==> src/rtl/quad_gearbox_pkg.sv <==
// quad_gearbox_pkg: quadrature decode result and step-FSM state encodings
package quad_gearbox_pkg;

    typedef enum logic [1:0] {DEC_NONE, DEC_INC, DEC_DEC, DEC_ERR} dec_e;
    typedef enum logic [1:0] {ST_IDLE, ST_SETUP, ST_HIGH, ST_LOW} state_e;

    function automatic logic [1:0] gray_pos(input logic [1:0] ab);
        return {ab[1], ab[1] ^ ab[0]};
    endfunction

    // distance walked around the 00-01-11-10 cycle; two steps means both phases flipped
    function automatic dec_e quad_decode(input logic [1:0] prev, input logic [1:0] cur);
        logic [1:0] d;
        d = gray_pos(cur) - gray_pos(prev);
        return d == 2'd1 ? DEC_INC : d == 2'd3 ? DEC_DEC : d == 2'd2 ? DEC_ERR : DEC_NONE;
    endfunction

endpackage

==> src/rtl/quad_gearbox_if.sv <==
// quad_gearbox_if: encoder inputs, ratio configuration and step/dir outputs of one axis
interface quad_gearbox_if #(parameter int RATIO_W = 16);

    logic               en;
    logic               phase_a;
    logic               phase_b;
    logic               invert;
    logic [RATIO_W-1:0] ratio_num;
    logic [RATIO_W-1:0] ratio_den;
    logic               step;
    logic               dir;
    logic               phase_err;
    logic               ovf;
    logic               cfg_err;

    modport master (
        output en, phase_a, phase_b, invert, ratio_num, ratio_den,
        input  step, dir, phase_err, ovf, cfg_err
    );

    modport slave (
        input  en, phase_a, phase_b, invert, ratio_num, ratio_den,
        output step, dir, phase_err, ovf, cfg_err
    );

endinterface

==> src/rtl/quad_gearbox_filter.sv <==
// quad_filter: two-flop synchroniser followed by a FILTER_LEN-sample stability filter
module quad_filter #(
    parameter int FILTER_LEN = 4
) (
    input  logic i_clk,
    input  logic i_rst_n,
    input  logic i_raw,
    output logic o_filt
);

    localparam int CW = $clog2(FILTER_LEN + 1);

    logic [1:0]    r_sync;
    logic [CW-1:0] r_cnt;
    logic          r_filt;
    logic          w_diff;
    logic          w_done;

    assign w_diff = r_sync[1] != r_filt;
    assign w_done = w_diff && r_cnt == CW'(FILTER_LEN - 1);

    always_ff @(posedge i_clk or negedge i_rst_n) begin
        if (!i_rst_n) begin
            r_sync <= '0;
            r_cnt  <= '0;
            r_filt <= 1'b0;
        end else begin
            r_sync <= {r_sync[0], i_raw};
            r_cnt  <= (w_diff && !w_done) ? r_cnt + CW'(1) : '0;
            r_filt <= w_done ? r_sync[1] : r_filt;
        end
    end

    assign o_filt = r_filt;

endmodule

==> src/rtl/quad_gearbox.sv <==
// quad_gearbox: quadrature encoder to step/dir converter at a programmable ratio num/den <= 1
module quad_gearbox
    import quad_gearbox_pkg::*;
#(
    parameter int FILTER_LEN = 4,
    parameter int RATIO_W    = 16,
    parameter int PULSE_LEN  = 50,
    parameter int DIR_SETUP  = 25,
    parameter int BACKLOG_W  = 8
) (
    input logic           i_clk,
    input logic           i_rst_n,
    quad_gearbox_if.slave bus
);

    localparam int AW   = RATIO_W + 1;
    localparam int BW   = BACKLOG_W + 1;
    localparam int TMAX = PULSE_LEN > DIR_SETUP ? PULSE_LEN : DIR_SETUP;
    localparam int CW   = $clog2(TMAX + 1);
    localparam logic signed [BW-1:0] SAT_HI = BW'(2 ** (BACKLOG_W - 1) - 1);
    localparam logic signed [BW-1:0] SAT_LO = -SAT_HI;

    logic                        w_fa, w_fb;
    logic [1:0]                  r_prev, w_ab;
    dec_e                        w_dec;
    logic                        w_cfg_err, w_count, w_up, w_dn, w_inc, w_decr;
    logic [AW-1:0]               r_acc, w_acc_nxt, w_num, w_den, w_sum;
    logic signed [BACKLOG_W-1:0] r_backlog;
    logic signed [BW-1:0]        w_bl_ext, w_bl_sum;
    logic                        w_sat_hi, w_sat_lo;
    logic                        r_phase_err, r_ovf, r_dir;
    logic                        w_pos, w_neg, w_match, w_flip, w_take, w_dir_flip;
    state_e                      r_state, w_state_nxt;
    logic [CW-1:0]               r_cnt;

    quad_filter #(.FILTER_LEN(FILTER_LEN)) u_filt_a (
        .i_clk  (i_clk),
        .i_rst_n(i_rst_n),
        .i_raw  (bus.phase_a),
        .o_filt (w_fa)
    );

    quad_filter #(.FILTER_LEN(FILTER_LEN)) u_filt_b (
        .i_clk  (i_clk),
        .i_rst_n(i_rst_n),
        .i_raw  (bus.phase_b),
        .o_filt (w_fb)
    );

    assign w_ab  = {w_fa, w_fb};
    assign w_dec = quad_decode(r_prev, w_ab);

    assign w_cfg_err = bus.ratio_den == '0 || bus.ratio_num > bus.ratio_den;
    assign w_count   = bus.en && !w_cfg_err;
    assign w_num     = AW'(bus.ratio_num);
    assign w_den     = AW'(bus.ratio_den);
    assign w_sum     = r_acc + w_num;
    assign w_up      = w_sum >= w_den;
    assign w_dn      = r_acc < w_num;
    assign w_inc     = w_count && w_dec == DEC_INC && w_up;
    assign w_decr    = w_count && w_dec == DEC_DEC && w_dn;
    assign w_acc_nxt = !bus.en ? '0 :
                       !w_count ? r_acc :
                       w_dec == DEC_INC ? (w_up ? w_sum - w_den : w_sum) :
                       w_dec == DEC_DEC ? (w_dn ? r_acc + w_den - w_num : r_acc - w_num) :
                       r_acc;

    // decoder contribution and FSM consumption land in the same cycle as one net change
    assign w_bl_ext = {r_backlog[BACKLOG_W-1], r_backlog};
    assign w_bl_sum = w_bl_ext + BW'(w_inc) + BW'(w_take && !r_dir)
                    - BW'(w_decr) - BW'(w_take && r_dir);
    assign w_sat_hi = w_bl_sum > SAT_HI;
    assign w_sat_lo = w_bl_sum < SAT_LO;

    always_ff @(posedge i_clk or negedge i_rst_n) begin
        if (!i_rst_n) begin
            r_prev      <= '0;
            r_acc       <= '0;
            r_backlog   <= '0;
            r_phase_err <= 1'b0;
            r_ovf       <= 1'b0;
        end else begin
            r_prev      <= w_ab;
            r_acc       <= w_acc_nxt;
            r_backlog   <= !bus.en ? '0 : w_sat_hi ? SAT_HI[BACKLOG_W-1:0] :
                           w_sat_lo ? SAT_LO[BACKLOG_W-1:0] : w_bl_sum[BACKLOG_W-1:0];
            r_phase_err <= r_phase_err | (bus.en && w_dec == DEC_ERR);
            r_ovf       <= r_ovf | (bus.en && (w_sat_hi || w_sat_lo));
        end
    end

    assign w_neg   = r_backlog[BACKLOG_W-1];
    assign w_pos   = !w_neg && r_backlog != '0;
    assign w_match = bus.en && (r_dir ? w_pos : w_neg);
    assign w_flip  = bus.en && (r_dir ? w_neg : w_pos);

    // LOW may chain straight into HIGH so a full backlog drains at one step per 2*PULSE_LEN
    always_comb begin
        w_state_nxt = r_state;
        w_dir_flip  = 1'b0;
        case (r_state)
            ST_IDLE: begin
                w_state_nxt = w_match ? ST_HIGH : w_flip ? ST_SETUP : ST_IDLE;
                w_dir_flip  = !w_match && w_flip;
            end
            ST_SETUP: w_state_nxt = !bus.en ? ST_IDLE :
                                    r_cnt != CW'(DIR_SETUP - 1) ? ST_SETUP :
                                    w_match ? ST_HIGH : ST_IDLE;
            ST_HIGH:  w_state_nxt = r_cnt == CW'(PULSE_LEN - 1) ? ST_LOW : ST_HIGH;
            ST_LOW:   w_state_nxt = r_cnt != CW'(PULSE_LEN - 1) ? ST_LOW :
                                    w_match ? ST_HIGH : ST_IDLE;
        endcase
    end

    assign w_take = w_state_nxt == ST_HIGH && r_state != ST_HIGH;

    always_ff @(posedge i_clk or negedge i_rst_n) begin
        if (!i_rst_n) begin
            r_state <= ST_IDLE;
            r_cnt   <= '0;
            r_dir   <= 1'b0;
        end else begin
            r_state <= w_state_nxt;
            r_cnt   <= (w_state_nxt != r_state || r_state == ST_IDLE) ? '0 : r_cnt + CW'(1);
            r_dir   <= r_dir ^ w_dir_flip;
        end
    end

    assign bus.step      = r_state == ST_HIGH;
    assign bus.dir       = r_dir ^ bus.invert;
    assign bus.phase_err = r_phase_err;
    assign bus.ovf       = r_ovf;
    assign bus.cfg_err   = w_cfg_err;

endmodule

==> src/flat_wrapper.sv <==
// flat-port wrapper written by rule: the top's interface ports become plain ports
module quad_gearbox_flat import quad_gearbox_pkg::*;
#(
    parameter int FILTER_LEN = 4,
    parameter int RATIO_W    = 16,
    parameter int PULSE_LEN  = 50,
    parameter int DIR_SETUP  = 25,
    parameter int BACKLOG_W  = 8
)
  (i_clk, i_rst_n, bus_en, bus_phase_a, bus_phase_b, bus_invert, bus_ratio_num, bus_ratio_den, bus_step, bus_dir, bus_phase_err, bus_ovf, bus_cfg_err);
  quad_gearbox_if #(.RATIO_W(RATIO_W)) bus_i ();
  input logic i_clk;
  input logic i_rst_n;
  input wire logic [$bits(bus_i.en)-1:0] bus_en;
  input wire logic [$bits(bus_i.phase_a)-1:0] bus_phase_a;
  input wire logic [$bits(bus_i.phase_b)-1:0] bus_phase_b;
  input wire logic [$bits(bus_i.invert)-1:0] bus_invert;
  input wire logic [$bits(bus_i.ratio_num)-1:0] bus_ratio_num;
  input wire logic [$bits(bus_i.ratio_den)-1:0] bus_ratio_den;
  output wire logic [$bits(bus_i.step)-1:0] bus_step;
  output wire logic [$bits(bus_i.dir)-1:0] bus_dir;
  output wire logic [$bits(bus_i.phase_err)-1:0] bus_phase_err;
  output wire logic [$bits(bus_i.ovf)-1:0] bus_ovf;
  output wire logic [$bits(bus_i.cfg_err)-1:0] bus_cfg_err;
  assign bus_i.en = bus_en;
  assign bus_i.phase_a = bus_phase_a;
  assign bus_i.phase_b = bus_phase_b;
  assign bus_i.invert = bus_invert;
  assign bus_i.ratio_num = bus_ratio_num;
  assign bus_i.ratio_den = bus_ratio_den;
  assign bus_step = bus_i.step;
  assign bus_dir = bus_i.dir;
  assign bus_phase_err = bus_i.phase_err;
  assign bus_ovf = bus_i.ovf;
  assign bus_cfg_err = bus_i.cfg_err;
  quad_gearbox #(.FILTER_LEN(FILTER_LEN), .RATIO_W(RATIO_W), .PULSE_LEN(PULSE_LEN), .DIR_SETUP(DIR_SETUP), .BACKLOG_W(BACKLOG_W)) u_core (.i_clk(i_clk), .i_rst_n(i_rst_n), .bus(bus_i));
endmodule
==> config.mk <==
export PLATFORM = asap7
export DESIGN_NAME = quad_gearbox_flat
export DESIGN_NICKNAME = d
export VERILOG_FILES = /design/src/rtl/quad_gearbox_pkg.sv /design/src/rtl/quad_gearbox_if.sv /design/src/rtl/quad_gearbox_filter.sv /design/src/rtl/quad_gearbox.sv /design/src/flat_wrapper.sv
export SDC_FILE = /design/constraint.sdc
export NUM_CORES = 1
export LEC_CHECK = 0
export ABC_AREA = 1
export BUFFER_PORTS_ARGS = -buffer_cell BUFx2_ASAP7_75t_R
export CAP_MARGIN = 20
export CORE_AREA = 1 1 17.9 18.1
export CORNER = WC
export DETAILED_ROUTE_END_ITERATION = 8
export DIE_AREA = 0 0 18.9 19.1
export PLACE_DENSITY_LB_ADDON = 0.12
export SYNTH_ARGS = -nofsm -noshare
export SYNTH_HDL_FRONTEND = slang
export SYNTH_SLANG_ARGS = --single-unit
==> constraint.sdc <==
# times in ps, capacitances in fF
create_clock -name i_clk -period 1460 [get_ports i_clk]
set_input_delay 73 -clock i_clk [delete_from_list [all_inputs] [get_ports i_clk]]
set_output_delay 73 -clock i_clk [all_outputs]
set_load 5 [all_outputs]
; Word-level counts from Yosys, hierarchy flattened
; Index checks and enable logic that the tools add are counted.
[word_totals]
mem_count = 0
wordCells = 116
ff_bits = 50
inputBits = 38
romBits = 0
output_inout_bits = 5
ram_bits = 0
latchBits = 0
[op_classes]
bitwise = 6
n_addsub = 13
n_mux = 26
magnitude_cmp = 5
n_reduce_logical = 31
n_eq_ne = 21
n_div = 0
n_shift = 0
n_mul = 0
[ops]
columns = cell, count
row1 = 2-to-1 mux 17 bit, 6
row2 = subtractor 17 x 16 -> 17 bit, 3
row3 = adder 17 x 16 -> 17 bit, 2
row4 = 2-to-1 mux 8 bit, 3
row5 = logical AND 1 bit, 18
row6 = subtractor 9 x 1 -> 9 bit, 2
row7 = >= comparator 17 x 16 -> 1 bit, 1
row8 = < comparator 17 x 16 -> 1 bit, 1
row9 = greater-than comparator 16 bit, 1
row10 = zero test 16 bit, 1
row11 = 2-to-1 mux 2 bit, 8
row12 = "== test 2 bit, second input constant", 7
row13 = adder 8 x 2 -> 9 bit, 1
row14 = adder 9 x 1 -> 9 bit, 1
row15 = "greater-than comparator 9 x 8 -> 1 bit, second input constant", 1
row16 = "< comparator 9 x 8 -> 1 bit, second input constant", 1
row17 = one-hot mux 2 bit (4 select lines), 1
row18 = nonzero test 8 bit, 1
row19 = "adder 3 x 1 -> 3 bit, second input constant", 2
row20 = "adder 6 x 1 -> 6 bit, second input constant", 1
row21 = "== test 2 x 1 -> 1 bit, second input constant", 3
row22 = "== test 3 x 2 -> 1 bit, second input constant", 2
row23 = "== test 6 bit, second input constant", 1
row24 = zero test 1 bit, 6
row25 = 16 further kinds, 28

; Depth between registers and ports, before layout
; Gate-level depths: netlist of the first run.
[depth]
depth_word = 18
mapped_depth = 31
ltp_nobuf = 30

; Modules after synthesis
; Synthesis of the first run repeated with hierarchy kept, for this count alone.
[hier_totals]
hier_cells = 1050
hier_area_um2 = 122.574
[modules_own_cells]
columns = mod, n_inst, seq_area_each_um2, area_per_inst_um2, cells_per_inst
row1 = quad_gearbox, 1, 14.405, 114.701, 1004
row2 = quad_filter, 2, 2.274, 3.937, 23

; Least setup slack after synthesis of the first run
; Ideal clock, no wire load.
[synth_timing]
path_type = flip-flop to flip-flop
startpoint = reg u_core.r_acc[0]
endpoint = reg u_core.r_backlog[4]
path_slack_ps = 227.4
n_path_buf = 2
stages_incl_launch_ff = 31
period_less_slack_ps = 1232.6
arrival_ps = 1221.4
setup_time_ps = 11.2
t_required_ps = 1448.8
cell_sequence = DFFASRHQNx1 > INVx1 > NAND2x1 > INVx1 > FAx1 > FAx1 > INVx1 > FAx1 > INVx1 > FAx1 > OAI21x1 > OAI21x1 > NAND3x1 > AOI21x1 > OAI21x1 > OAI21x1 > AOI21x1 > BUFx4f > NOR2x1 > FAx1 > AO21x1 > INVx1 > FAx1 > NOR2x1 > AO22x1 > XOR2x2 > INVx1 > OR5x1 > AO21x1 > OA211x2 > BUFx2
[synth_via]
elab_chain_cells = 11
elab_cells_between_ends = 14
cone_classes = add/sub (5) / order compare (4) / mux (3) / reduce/logical (2)
[synth_lines]
columns = element, line
row1 = "start, declared", quad_gearbox.sv:27  ; logic [AW-1:0] r_acc, w_acc_nxt, w_num, w_den, w_sum;
row2 = "start signal, assigned", quad_gearbox.sv:84  ; r_acc <= w_acc_nxt;
row3 = adder 17 x 16 -> 17 bit, quad_gearbox.sv:57  ; assign w_sum = r_acc + w_num;
row4 = >= comparator 17 x 16 -> 1 bit, quad_gearbox.sv:58  ; assign w_up = w_sum >= w_den;
row5 = logical AND 1 bit, quad_gearbox.sv:60  ; assign w_inc = w_count && w_dec == DEC_INC && w_up;
row6 = adder 8 x 2 -> 9 bit, quad_gearbox.sv:70  ; assign w_bl_sum = w_bl_ext + BW'(w_inc) + BW'(w_take && !r_dir)
row7 = adder 9 x 1 -> 9 bit, quad_gearbox.sv:70
row8 = subtractor 9 x 1 -> 9 bit (*) (2 in series), quad_gearbox.sv:71  ; - BW'(w_decr) - BW'(w_take && r_dir);
row9 = < comparator 9 x 8 -> 1 bit, quad_gearbox.sv:73  ; assign w_sat_lo = w_bl_sum < SAT_LO;
row10 = 2-to-1 mux 8 bit, quad_gearbox.sv:86  ; w_sat_lo ? SAT_LO[BACKLOG_W-1:0] : w_bl_sum[BACKLOG_W-1:0];
row11 = 2-to-1 mux 8 bit (*) (2 in series), quad_gearbox.sv:85  ; r_backlog <= !bus.en ? '0 : w_sat_hi ? SAT_HI[BACKLOG_W-1:0] :
row12 = "end signal, assigned", quad_gearbox.sv:85
row13 = "end, declared", quad_gearbox.sv:28  ; logic signed [BACKLOG_W-1:0] r_backlog;
; Every way passes the cells marked *; elsewhere a longest branch is shown, timed or not.
; A chain may end at the register's enable or synchronous reset.

; Worst setup path after layout of the first run
[layout_timing]
startpoint = reg u_core.r_acc[0]
endpoint = reg u_core.r_backlog[0]
; Same word-level chain as after synthesis.

==> metrics.txt, run 1 <==
status=completed; unrepaired setup endpoints after global routing=no; post-synth top area share=between 10% and 20%; PwrDens=~3300 nW/um^2; WP data required=around 1500 ps; Synth Warn #=1; Final Critical Period=1224 ps; Post-synth ARST share=100%; P_sw=208 uW; fin worst setup slack=236 ps; critical path type=reg -> reg; area of the multi-input gates=82.7 sq um; critical path launch point type=flop; Die X-Extent=18.9 um; Synth Area per Inst=roughly 0.11 sq um; vias post-DR=8414; Final ANT Viol Nets=0; Max clock buf depth=2; Fmax achieved=~800 MHz; H-Tree Depth=2; first-pass GRT wire length=~4200 um; worst min-delay path category=in -> async; CTS sink cnt=50; WP data arrival=around 1300 ps; pre-CTS WS=234 ps; design area=121 sq um; grt M2 use=22.4%; setup TNS=0 ps; # DRC=0; Seq pwr share=11.8%; routability cong.=between 0.5 and 0.6; Sw Share=between 50 and 60%; Rel. slew slack=29.1%; Gate Count Post-Synth=1008; Layout Skew=roughly 11 ps; Cell variety after synth=44; Post-CTS Setup Inserts=0; Initial Utilization=around two fifths; Leakage=1.15 uW; clock slew seen by the registers of the worst setup and hold paths=55 ps; Worst setup EP type=flop; worst-margin pin slew=227 ps; endpoints failing setup=0; GR Layer Usage M4=around 1.4%; synthesized area=roughly 110 sq um; post-synthesis sequential area ratio=16.8%; num ports=43; Clock Latency Late Sink=94 ps; Int Power=186 uW; final net count=1160; initial drt markers=170; ratio of cells with drive above 1 in the final layout=between 20% and 30%; Filler Cell Count=approximately 1600; Synth Register Bits=50; number of port buffers=42; Post-CTS Hold Buffers=4; slowest cell on the critical path=FAx1; M3 Track Usage GR=20.0%; Global Route Usage Sum=9.32%; CTS buffer count=5; Max Cap Viol=0; Layout area overhead=7.54%; Peak VDD IR=roughly 1.1 mV; Synth area leaders=DFFASRHQNx1, NAND2x1, OAI21x1, NOR2x1, XOR2x2; core area=287 sq um; R2R Path Start=u_core.r_acc[0]; FP Rows=63; die height=19.1 um; final period utilization=a little over four fifths; CTS root buf=BUFx4; DPL Wire Length=approximately 2300 um; leading area contributor after synthesis=DFFASRHQNx1; CP Max Fanout=4; reg-to-reg endpoint=u_core.r_backlog[0]; max-slew violations=0; placed instance area=approximately 120 sq um; Sequential cell area=19.0 sq um; # resized after CTS=0; WL/cell=2.24 um; ys flop type=DFFASRHQNx1; clock power share=5.3%; setup slack, reg-to-reg=between 200 and 250 ps; Final Hold Vio Count=0; vias in the first global route=7733; DRT Pass-1 Iters=4; worst r2r path cells=29; largest net degree at the start of global routing=31; Top Usage Layer GRT=M2; Routed Wire Length=around 2700 um; via/cell ratio=between 6 and 7; CP max stage delay=124 ps; CTS tree=done; count leader, synth=INVx1; grt total ovfl=0; ant diodes=0; leading post-synthesis cells by instance count=INVx1, NAND2x1, NOR2x1, OAI21x1, AOI21x1; logic gate share of total power=slightly above 80%; die area=361 sq um
final cells by class:
class	instances	area share, %
clock buffers	6	0.589
well taps	126	3.03
tie cells	50	1.80
clock inverters	2	0.361
flip-flops and latches	50	15.6
inverters	192	7.14
multi-input cells	739	68.2
repair buffers	53	3.19
metrics by stage:
stage	util, %	total power, uW	std cells	hold slack (ps)
after floorplan	-	337	1057	44.8
after global placement	41.8	376	1206	69.5
after detailed placement	41.8	374	1206	70.5
after CTS	42.3	397	1218	1.03
after global routing	42.3	414	1218	1.67
final	42.3	395	1218	0.176
kinds of logic after synthesis:
logic type / Yosys count / synth area share (%)
and+or+nand+nor: 334 / 27.1
AOI/OAI and AO/OA: 285 / 28.3
buffers and inverters: 218 / 9.75
xor gates and xnor gates: 78 / 11.1
DFF: 50 / 16.8
adders and majority gates: 42 / 6.89
other: 1 / 0.0388
layer usage:
layer	wire length [um]	vias up
M1	-	3262
M2	1120	4781
M3	1400	340
M4	178	31
M5	30	0
M6	0	0
M7	0	-
cell usage in the layout (no fill, tap or decap), drive strengths merged, types with 50 or more instances in the layout:
cell type  netlist  layout
INV            192     193
NAND2          129     129
NOR2           110     110
OAI21           91      91
AOI21           76      76
BUF             26      59
AO21            57      57
XOR2            56      56
DFFASRHQN       50      50
TIEHI            1      50
registers in the layout, summed over array words and instances (netlist names):
register,cells
u_core.r_acc,17
u_core.r_backlog,8
u_core.r_cnt,6
u_core.u_filt_a.r_cnt,3
u_core.u_filt_b.r_cnt,3
u_core.r_prev,2
u_core.r_state,2
u_core.u_filt_a.r_sync,2
u_core.u_filt_b.r_sync,2
u_core.bus.ovf,1
u_core.bus.phase_err,1
u_core.r_dir,1
u_core.u_filt_a.o_filt,1
u_core.u_filt_b.o_filt,1
worst max path at each step:
| stage | cells past startpoint | endpoint | from | slack, ps |
|---|---|---|---|---|
| floorplan | 30 | u_core.r_backlog[4] | u_core.r_acc[0] | 227 |
| global placement | 29 | u_core.r_backlog[0] | u_core.r_acc[0] | 251 |
| global route | 29 | u_core.r_backlog[0] | u_core.r_acc[0] | 180 |
| detailed placement | 29 | u_core.r_backlog[0] | u_core.r_acc[0] | 234 |
| CTS | 29 | u_core.r_backlog[0] | u_core.r_acc[0] | 228 |
| finish | 29 | u_core.r_backlog[0] | u_core.r_acc[0] | 236 |
worst max-delay path, delay by kind of cell, from the launching register on:
kind / cells / cell delay, ps
adders and majority gates: 6 / 346
AOI/OAI and AO/OA: 10 / 321
and+or+nand+nor: 6 / 215
buffers and inverters: 6 / 155
DFF: 1 / 112
xor gates and xnor gates: 1 / 54
power groups by stage:
stage                     clock network (uW)  registers [uW]  logic (uW)
after floorplan                            0            45.4         291
after global placement                     0            47.7         328
after detailed placement                   0            47.6         327
after CTS                               21.8            46.8         328
after global routing                    22.5            47.5         344
final                                   20.9            46.7         328
Note: power is estimated with default switching activity, not from simulation.
==> run 2, diff against run 1 <==
--- a/config.mk
+++ b/config.mk
@@ -5,13 +5,13 @@
 export SDC_FILE = /design/constraint.sdc
 export NUM_CORES = 1
 export LEC_CHECK = 0
-export ABC_AREA = 1
+export ABC_AREA = 0
 export BUFFER_PORTS_ARGS = -buffer_cell BUFx2_ASAP7_75t_R
 export CAP_MARGIN = 20
-export CORE_AREA = 1 1 17.9 18.1
+export CORE_AREA = 1 1 17.6 17.8
 export CORNER = WC
 export DETAILED_ROUTE_END_ITERATION = 8
-export DIE_AREA = 0 0 18.9 19.1
+export DIE_AREA = 0 0 18.6 18.8
 export PLACE_DENSITY_LB_ADDON = 0.12
 export SYNTH_ARGS = -nofsm -noshare
 export SYNTH_HDL_FRONTEND = slang
==> constraint.sdc (replaced) <==
# times in ps, capacitances in fF
create_clock -name i_clk -period 980 [get_ports i_clk]
set_input_delay 49 -clock i_clk [delete_from_list [all_inputs] [get_ports i_clk]]
set_output_delay 49 -clock i_clk [all_outputs]
set_load 5 [all_outputs]
==> run 2 against run 1 <==
  * The run now ends with negative setup slack unresolved
  * Via count rose by 8.5%
  * Power increased by 94%
  * Setup slack worse by 510 ps
  * Clock-buffer cell count down 1
  * Synthesized cell count shrank 13%
  * Global-route usage up 0.25 points
  * Die area down 3.1%
  * Non-clock buffer count increased by 259
  * Clock skew down 2.8 ps
  * Critical endpoint is now u_core.r_acc[16]
  * Largest cell class unchanged
==> metrics.txt, run 2 <==
WP data arrival=1314 ps (+19 ps); H-Tree Depth=2 (unchanged); critical path launch point type=flop; worst hold slack=9.23 ps (+9.05 ps); DPL Wire Length=2270 um (+0.63%); CTS sink cnt=50 (unchanged); R2R Path Start=u_core.r_acc[1]; DRT Pass-1 Iters=4 (unchanged); Final ANT Viol Nets=0 (unchanged); WP data required=1037 ps (-494 ps); largest reg by FF count=u_core.r_acc; CP Max Fanout=3 (-1); Gate Count Post-Synth=876 (-13%); ant diodes=0 (unchanged); max-slew violations=0 (unchanged); Routed Wire Length=2730 um (-0.29%); Layout Skew=7.87 ps (-2.84 ps); top flop regs=u_core.r_acc (17), u_core.r_backlog (8), u_core.r_cnt (6); WL/cell=2.07 um (-7.8%); Die X-Extent=18.6 um (-1.6%); Synth Area per Inst=0.124 sq um (+11%); PwrDens=5670 nW/um^2 (+74%); CTS root buf=BUFx4; setup slack, reg-to-reg=-276 ps (-513 ps); ys flop type=DFFASRHQNx1; Max clock buf depth=2 (unchanged); total power=765 uW (+94%); ratio of cells with drive above 1 in the final layout=52.7% (+31 points); fin worst setup slack=-276 ps (-513 ps); reg-to-reg endpoint=u_core.r_acc[16]; Filler Cell Count=1557 (-2.9%); routability cong.=0.577 (-2.7%); initial drt markers=210 (+24%); CTS tree=done; num ports=43 (unchanged); Global Route Usage Sum=9.58% (+0.25 points); clock slew seen by the registers of the worst setup and hold paths=49 ps (-5 ps); largest net degree at the start of global routing=35 (+13%); final net count=1263 (+8.9%); critical path endpoint=u_core.r_acc[16]; Leakage=1.46 uW (+27%); most common cell after layout, fill and taps aside=BUFx2; Post-synth ARST share=100% (unchanged); grt total ovfl=0 (unchanged); most frequent CP cell=MAJx2; worst-margin pin slew=231 ps (+3.84 ps); Peak VDD IR=2.62 mV (+150%); Synth Warn #=1 (unchanged); vias post-DR=9131 (+8.5%); post-synth top area share=17.5% (+0.66 points); Worst setup EP type=flop; post-synthesis sequential area ratio=17.5% (+0.66 points); Final Hold Vio Count=0 (unchanged); HP Start=bus_phase_a; via/cell ratio=6.93 (+0.36%); core area=272 sq um (-5.0%); max reg flops=17 (unchanged); Max Cap Viol=0 (unchanged); leading area contributor after synthesis=DFFASRHQNx1; critical path type=reg -> reg; commonest non-fill, non-tap cells in the layout=BUFx2, INVx1, XNOR2x2; Cell variety after synth=44 (unchanged); unrepaired setup endpoints after global routing=yes; endpoints failing setup=14 (+14); final period utilization=128% (+44 points); Rel. slew slack=27.9% (-1.2 points); setup TNS=-2687 ps (-2687 ps); slowest cell on the critical path=DFFASRHQNx1; worst min-delay path category=in -> reg; die height=18.8 um (-1.6%); CP max stage delay=112 ps (-12 ps); worst r2r path cells=30 (+3.4%); Layout area overhead=24.5%; Synth Register Bits=50 (unchanged); status=complete, but fails checks; CTS buffer count=5 (unchanged); Setup crit start=u_core.r_acc[1]; Synth area leaders=DFFASRHQNx1, XNOR2x2, FAx1, AND2x2, AO21x1; first-pass GRT wire length=4250 um (+0.57%); number of port buffers=42 (unchanged); FP Rows=61 (-3.2%); count leader, synth=INVx1; Final Critical Period=1256 ps (+32.6 ps); Fmax achieved=796 MHz (-2.6%); vias in the first global route=8296 (+7.3%); leading post-synthesis cells by instance count=INVx1, XNOR2x2, AND2x2, AO21x1, NAND2x1; failing checks=negative setup slack; Initial Utilization=39.9% (+0.52 points); die area=350 sq um (-3.1%); # DRC=0 (unchanged); Clock Latency Late Sink=89 ps (-4 ps); synthesized area=108 sq um (-3.8%)
-- run 2: worst min-delay path by stage --
stage                                 to  slack (ps)  cells after the start
6_report       u_core.u_filt_a.r_sync[0]           9                      3
4_1_cts        u_core.u_filt_b.r_sync[0]         0.7                      3
3_5_place_dp   u_core.u_filt_b.r_sync[0]          56                      1
5_1_grt        u_core.u_filt_a.r_sync[0]           4                      3
3_3_place_gp   u_core.u_filt_b.r_sync[0]          56                      1
2_1_floorplan             u_core.bus.ovf          21                      0
-- run 2: routing by layer --
layer | wire length, um | vias up | GRT usage, %
M7 | 0 | - | 0
M6 | 0 | 0 | 0
M5 | 29 | 0 | 1.04
M4 | 215 | 31 | 1.48
M3 | 1350 | 405 | 20.0
M2 | 1130 | 5116 | 23.8
M1 | - | 3579 | -
-- run 2: stage by stage --
stage / cells / util [%] / worst slack, ps / area, sq um
2_1_floorplan: 925 / - / -298 / 111
3_5_place_dp: 1299 / 48.9 / -270 / 133
4_1_cts: 1315 / 49.5 / -279 / 135
3_3_place_gp: 1299 / 48.9 / -262 / 133
5_1_grt: 1317 / 49.6 / -320 / 135
6_report: 1317 / 49.6 / -276 / 135
-- run 2: final cells by class --
type	instances	area, sq um	area share, %
flip-flops and latches	50	19.0	14.0
tie cells	50	2.19	1.62
clock inverters	3	0.496	0.367
multi-input cells	680	81.4	60.3
clock buffers	5	0.510	0.378
repair buffers	312	23.6	17.5
inverters	95	4.33	3.21
well taps	122	3.56	2.63
-- run 2: where the power goes --
group	leakage, uW	internal (uW)	switching, uW
sequential	0.112	66.8	18.6
clock	0.0130	8.86	18.1
combinational	1.34	353	299
total	1.46	429	335
-- run 2: repair_timing --
action	in CTS	in global routing
hold buffers	6	1
gates resized for setup	6	4
endpoints found under the setup margin	23	22
pin swaps	6	3
setup buffers	2	1
gates cloned	0	0
endpoints found under the hold margin	18	1
-- run 2: cells by family after synthesis --
| logic type | count (synthesis) | share of synthesized area [%] |
|---|---|---|
| buf+inv | 145 | 7.45 |
| other cells | 1 | 0.0403 |
| xor+xnor | 107 | 15.8 |
| flops | 50 | 17.5 |
| simple gates | 283 | 23.8 |
| fa+ha+maj | 67 | 10.2 |
| compound gates | 223 | 25.2 |
-- run 2: critical path, delay by kind of cell (launching register included) --
| family | cells | cell delay [ps] |
|---|---|---|
| buf+inv | 8 | 192 |
| fa+ha+maj | 15 | 652 |
| flops | 1 | 112 |
| compound gates | 4 | 139 |
| xor+xnor | 1 | 43 |
| simple gates | 2 | 84 |
==> run 3, diff against run 2 <==
--- a/config.mk
+++ b/config.mk
@@ -5,13 +5,12 @@
 export SDC_FILE = /design/constraint.sdc
 export NUM_CORES = 1
 export LEC_CHECK = 0
-export ABC_AREA = 0
+export ABC_AREA = 1
 export BUFFER_PORTS_ARGS = -buffer_cell BUFx2_ASAP7_75t_R
-export CAP_MARGIN = 20
-export CORE_AREA = 1 1 17.6 17.8
+export CORE_AREA = 1 1 17.9 18.1
 export CORNER = WC
 export DETAILED_ROUTE_END_ITERATION = 8
-export DIE_AREA = 0 0 18.6 18.8
+export DIE_AREA = 0 0 18.9 19.1
 export PLACE_DENSITY_LB_ADDON = 0.12
 export SYNTH_ARGS = -nofsm -noshare
 export SYNTH_HDL_FRONTEND = slang
==> run 3 against run 2 <==
  * The run still ends with negative setup slack unresolved
  * Setup slack better by 150 ps
  * Flip-flop and latch count unchanged
  * Highest routed layer unchanged
  * Largest power group unchanged
  * Sequential share of layout area down 0.98 points
  * First-iteration DRC count down 40%
  * Design area increased by 7.5%
==> metrics.txt, run 3 (synthesis results as in run 1) <==
P_sw=327 uW (-2.6%); Final ANT Viol Nets=0 (unchanged); initial drt markers=125 (-40%); WP data required=1068 ps (+31 ps); vias post-DR=9704 (+6.3%); Filler Cell Count=1799 (+16%); CTS buffer count=5 (unchanged); largest net degree at the start of global routing=28 (-20%); critical path type=reg -> reg; Layout area overhead=28.7%; top flop regs=u_core.r_acc (17), u_core.r_backlog (8), u_core.r_cnt (6); WL/cell=1.86 um (-10%); Rel. slew slack=38.4% (+10 points); WP data arrival=1196 ps (-118 ps); CTS tree=done; commonest non-fill, non-tap cells in the layout=BUFx2, INVx1, NAND2x1; DRT Pass-1 Iters=3 (-1); Int Power=333 uW (-22%); Seq pwr share=9.6% (-1.6 points); CTS root buf=BUFx4; worst min-delay path category=in -> async; most common cell after layout, fill and taps aside=BUFx2; Layout Utilization=50.6% (+1.0 points); worst-margin pin slew=197 ps (-33.6 ps); Peak VDD IR=1.75 mV (-33%); clock power share=4.4% (+0.9 points); first-pass GRT wire length=4530 um (+6.5%); die height=19.1 um (+1.6%); Max clock buf depth=2 (unchanged); logic gate share of total power=86.1% (+0.8 points); PwrDens=4560 nW/um^2 (-20%); Max Cap Viol=0 (unchanged); design area=145 sq um (+7.5%); die area=361 sq um (+3.2%); DPL Wire Length=2450 um (+7.9%); max reg flops=17 (unchanged); via/cell ratio=6.31 (-8.9%); fin worst setup slack=-128 ps (+149 ps); failing checks=negative setup slack; routability cong.=0.579 (+0.43%); core area=287 sq um (+5.3%); largest reg by FF count=u_core.r_acc; Fmax achieved=903 MHz (+13%); Initial Utilization=39.3% (-0.52 points); Sw Share=49.4% (+5.5 points); CTS sink cnt=50 (unchanged); Worst setup EP type=flop; clock slew seen by the registers of the worst setup and hold paths=54 ps (+5 ps); Clock Latency Late Sink=93 ps (+4 ps); # DRC=0 (unchanged); Die X-Extent=18.9 um (+1.6%); endpoints failing setup=12 (-2); setup TNS=-1352 ps (+1335 ps); vias in the first global route=9118 (+9.9%); Global Route Usage Sum=9.83% (+0.25 points); Leakage=1.56 uW (+6.3%); final net count=1479 (+17%); CP Max Fanout=4 (+1); total power=662 uW (-14%); ratio of cells with drive above 1 in the final layout=39.9% (-13 points); ant diodes=0 (unchanged); pre-CTS WS=-166 ps (+104 ps); num ports=43 (unchanged); FP Rows=63 (+3.3%); H-Tree Depth=2 (unchanged); critical path launch point type=flop; Final Critical Period=1108 ps (-149 ps); Layout Skew=9.39 ps (+1.52 ps); Routed Wire Length=2860 um (+4.9%); number of port buffers=42 (unchanged); placed instance area=142 sq um (+6.8%); unrepaired setup endpoints after global routing=yes; Final Hold Vio Count=0 (unchanged); final period utilization=113% (-15 points); max-slew violations=0 (unchanged); worst r2r path cells=27 (-10%); status=complete, but fails checks; grt total ovfl=0 (unchanged)
run 3: cell count changes in the layout (fill, tap and decap cells not counted), sizes merged, moves of 58 or more:
cell and change:
OAI21 +77, NOR2 +76, INV +98, XNOR2 -58
NAND2 +77, BUF +60
run 3: final timing paths:
path / start / end / slack, ps
worst max-delay path: u_core.r_acc[2] / u_core.r_backlog[4] / -128
worst min register to register: u_core.u_filt_b.r_sync[0] / u_core.u_filt_b.r_sync[1] / 66
worst min-delay path: i_rst_n / u_core.u_filt_b.r_cnt[1] / 20
min in group i_clk: bus_phase_b / u_core.u_filt_b.r_sync[0] / 28
max in group asynchronous: i_rst_n / u_core.r_acc[3] / 769
worst max register to register: u_core.r_acc[2] / u_core.r_backlog[4] / -128
run 3: stage by stage:
step	hold slack, ps	instances
after floorplan	20.8	1057
after global placement	55.8	1505
after detailed placement	56.1	1505
after CTS	22.1	1531
after global routing	20.9	1537
final	20.4	1537
run 3: timing repair:
action / CTS / global route
endpoints found under the setup margin: 12 / 13
pin swaps: 27 / 19
resized for setup: 8 / 0
hold buffers: 9 / 0
endpoints found under the hold margin: 25 / 0
setup buffers: 9 / 6
run 3: routing by layer:
layer / routed length [um] / global-route usage (%)
M6: 0 / 0
M2: 1220 / 24.2
M5: 30 / 1.07
M7: 0 / 0
M4: 171 / 1.23
M3: 1440 / 20.8
run 3: area by class of cell:
| class | instances | area, sq um | area share (%) |
|---|---|---|---|
| Multi-Input combinational cell | 739 | 82.9 | 57.2 |
| Timing Repair Buffer | 372 | 27.8 | 19.2 |
| Sequential cell | 50 | 19.0 | 13.1 |
| Inverter | 192 | 8.69 | 5.99 |
| Tap cell | 126 | 3.67 | 2.53 |
| Tie cell | 50 | 2.19 | 1.51 |
| Clock buffer | 5 | 0.510 | 0.352 |
| Clock inverter | 3 | 0.350 | 0.241 |
run 3: power by group through the flow:
stage                     registers [uW]  clock network [uW]  logic, uW
after floorplan                     67.7                   0        435
after global placement              64.7                   0        557
after detailed placement            64.9                   0        558
after CTS                           63.6                30.0        565
after global routing                64.3                31.3        597
final                               63.4                28.9        569
run 3: worst max-delay path, cell delays in order (launching register included):
cell and delay [ps]:
DFFASRHQNx1 126, BUFx2 47, BUFx2 40, XOR2x2 58, NOR2x1 18, OAI21x1 32, OAI21x1 32, AOI21x1 34
OAI21x1 27, XOR2x2 57, NAND2x1 27, OAI21x1 21, NOR2x1 23, OAI21x1 24, AOI21x1 32, NOR2x2 23
FAx1 40, AO21x1 40, INVx1 19, FAx1 45, NOR2x1 31, AO22x1 46, XOR2x2 51, INVx1 11
OR5x1 64, AO21x2 46, BUFx3 31, OA211x2 52
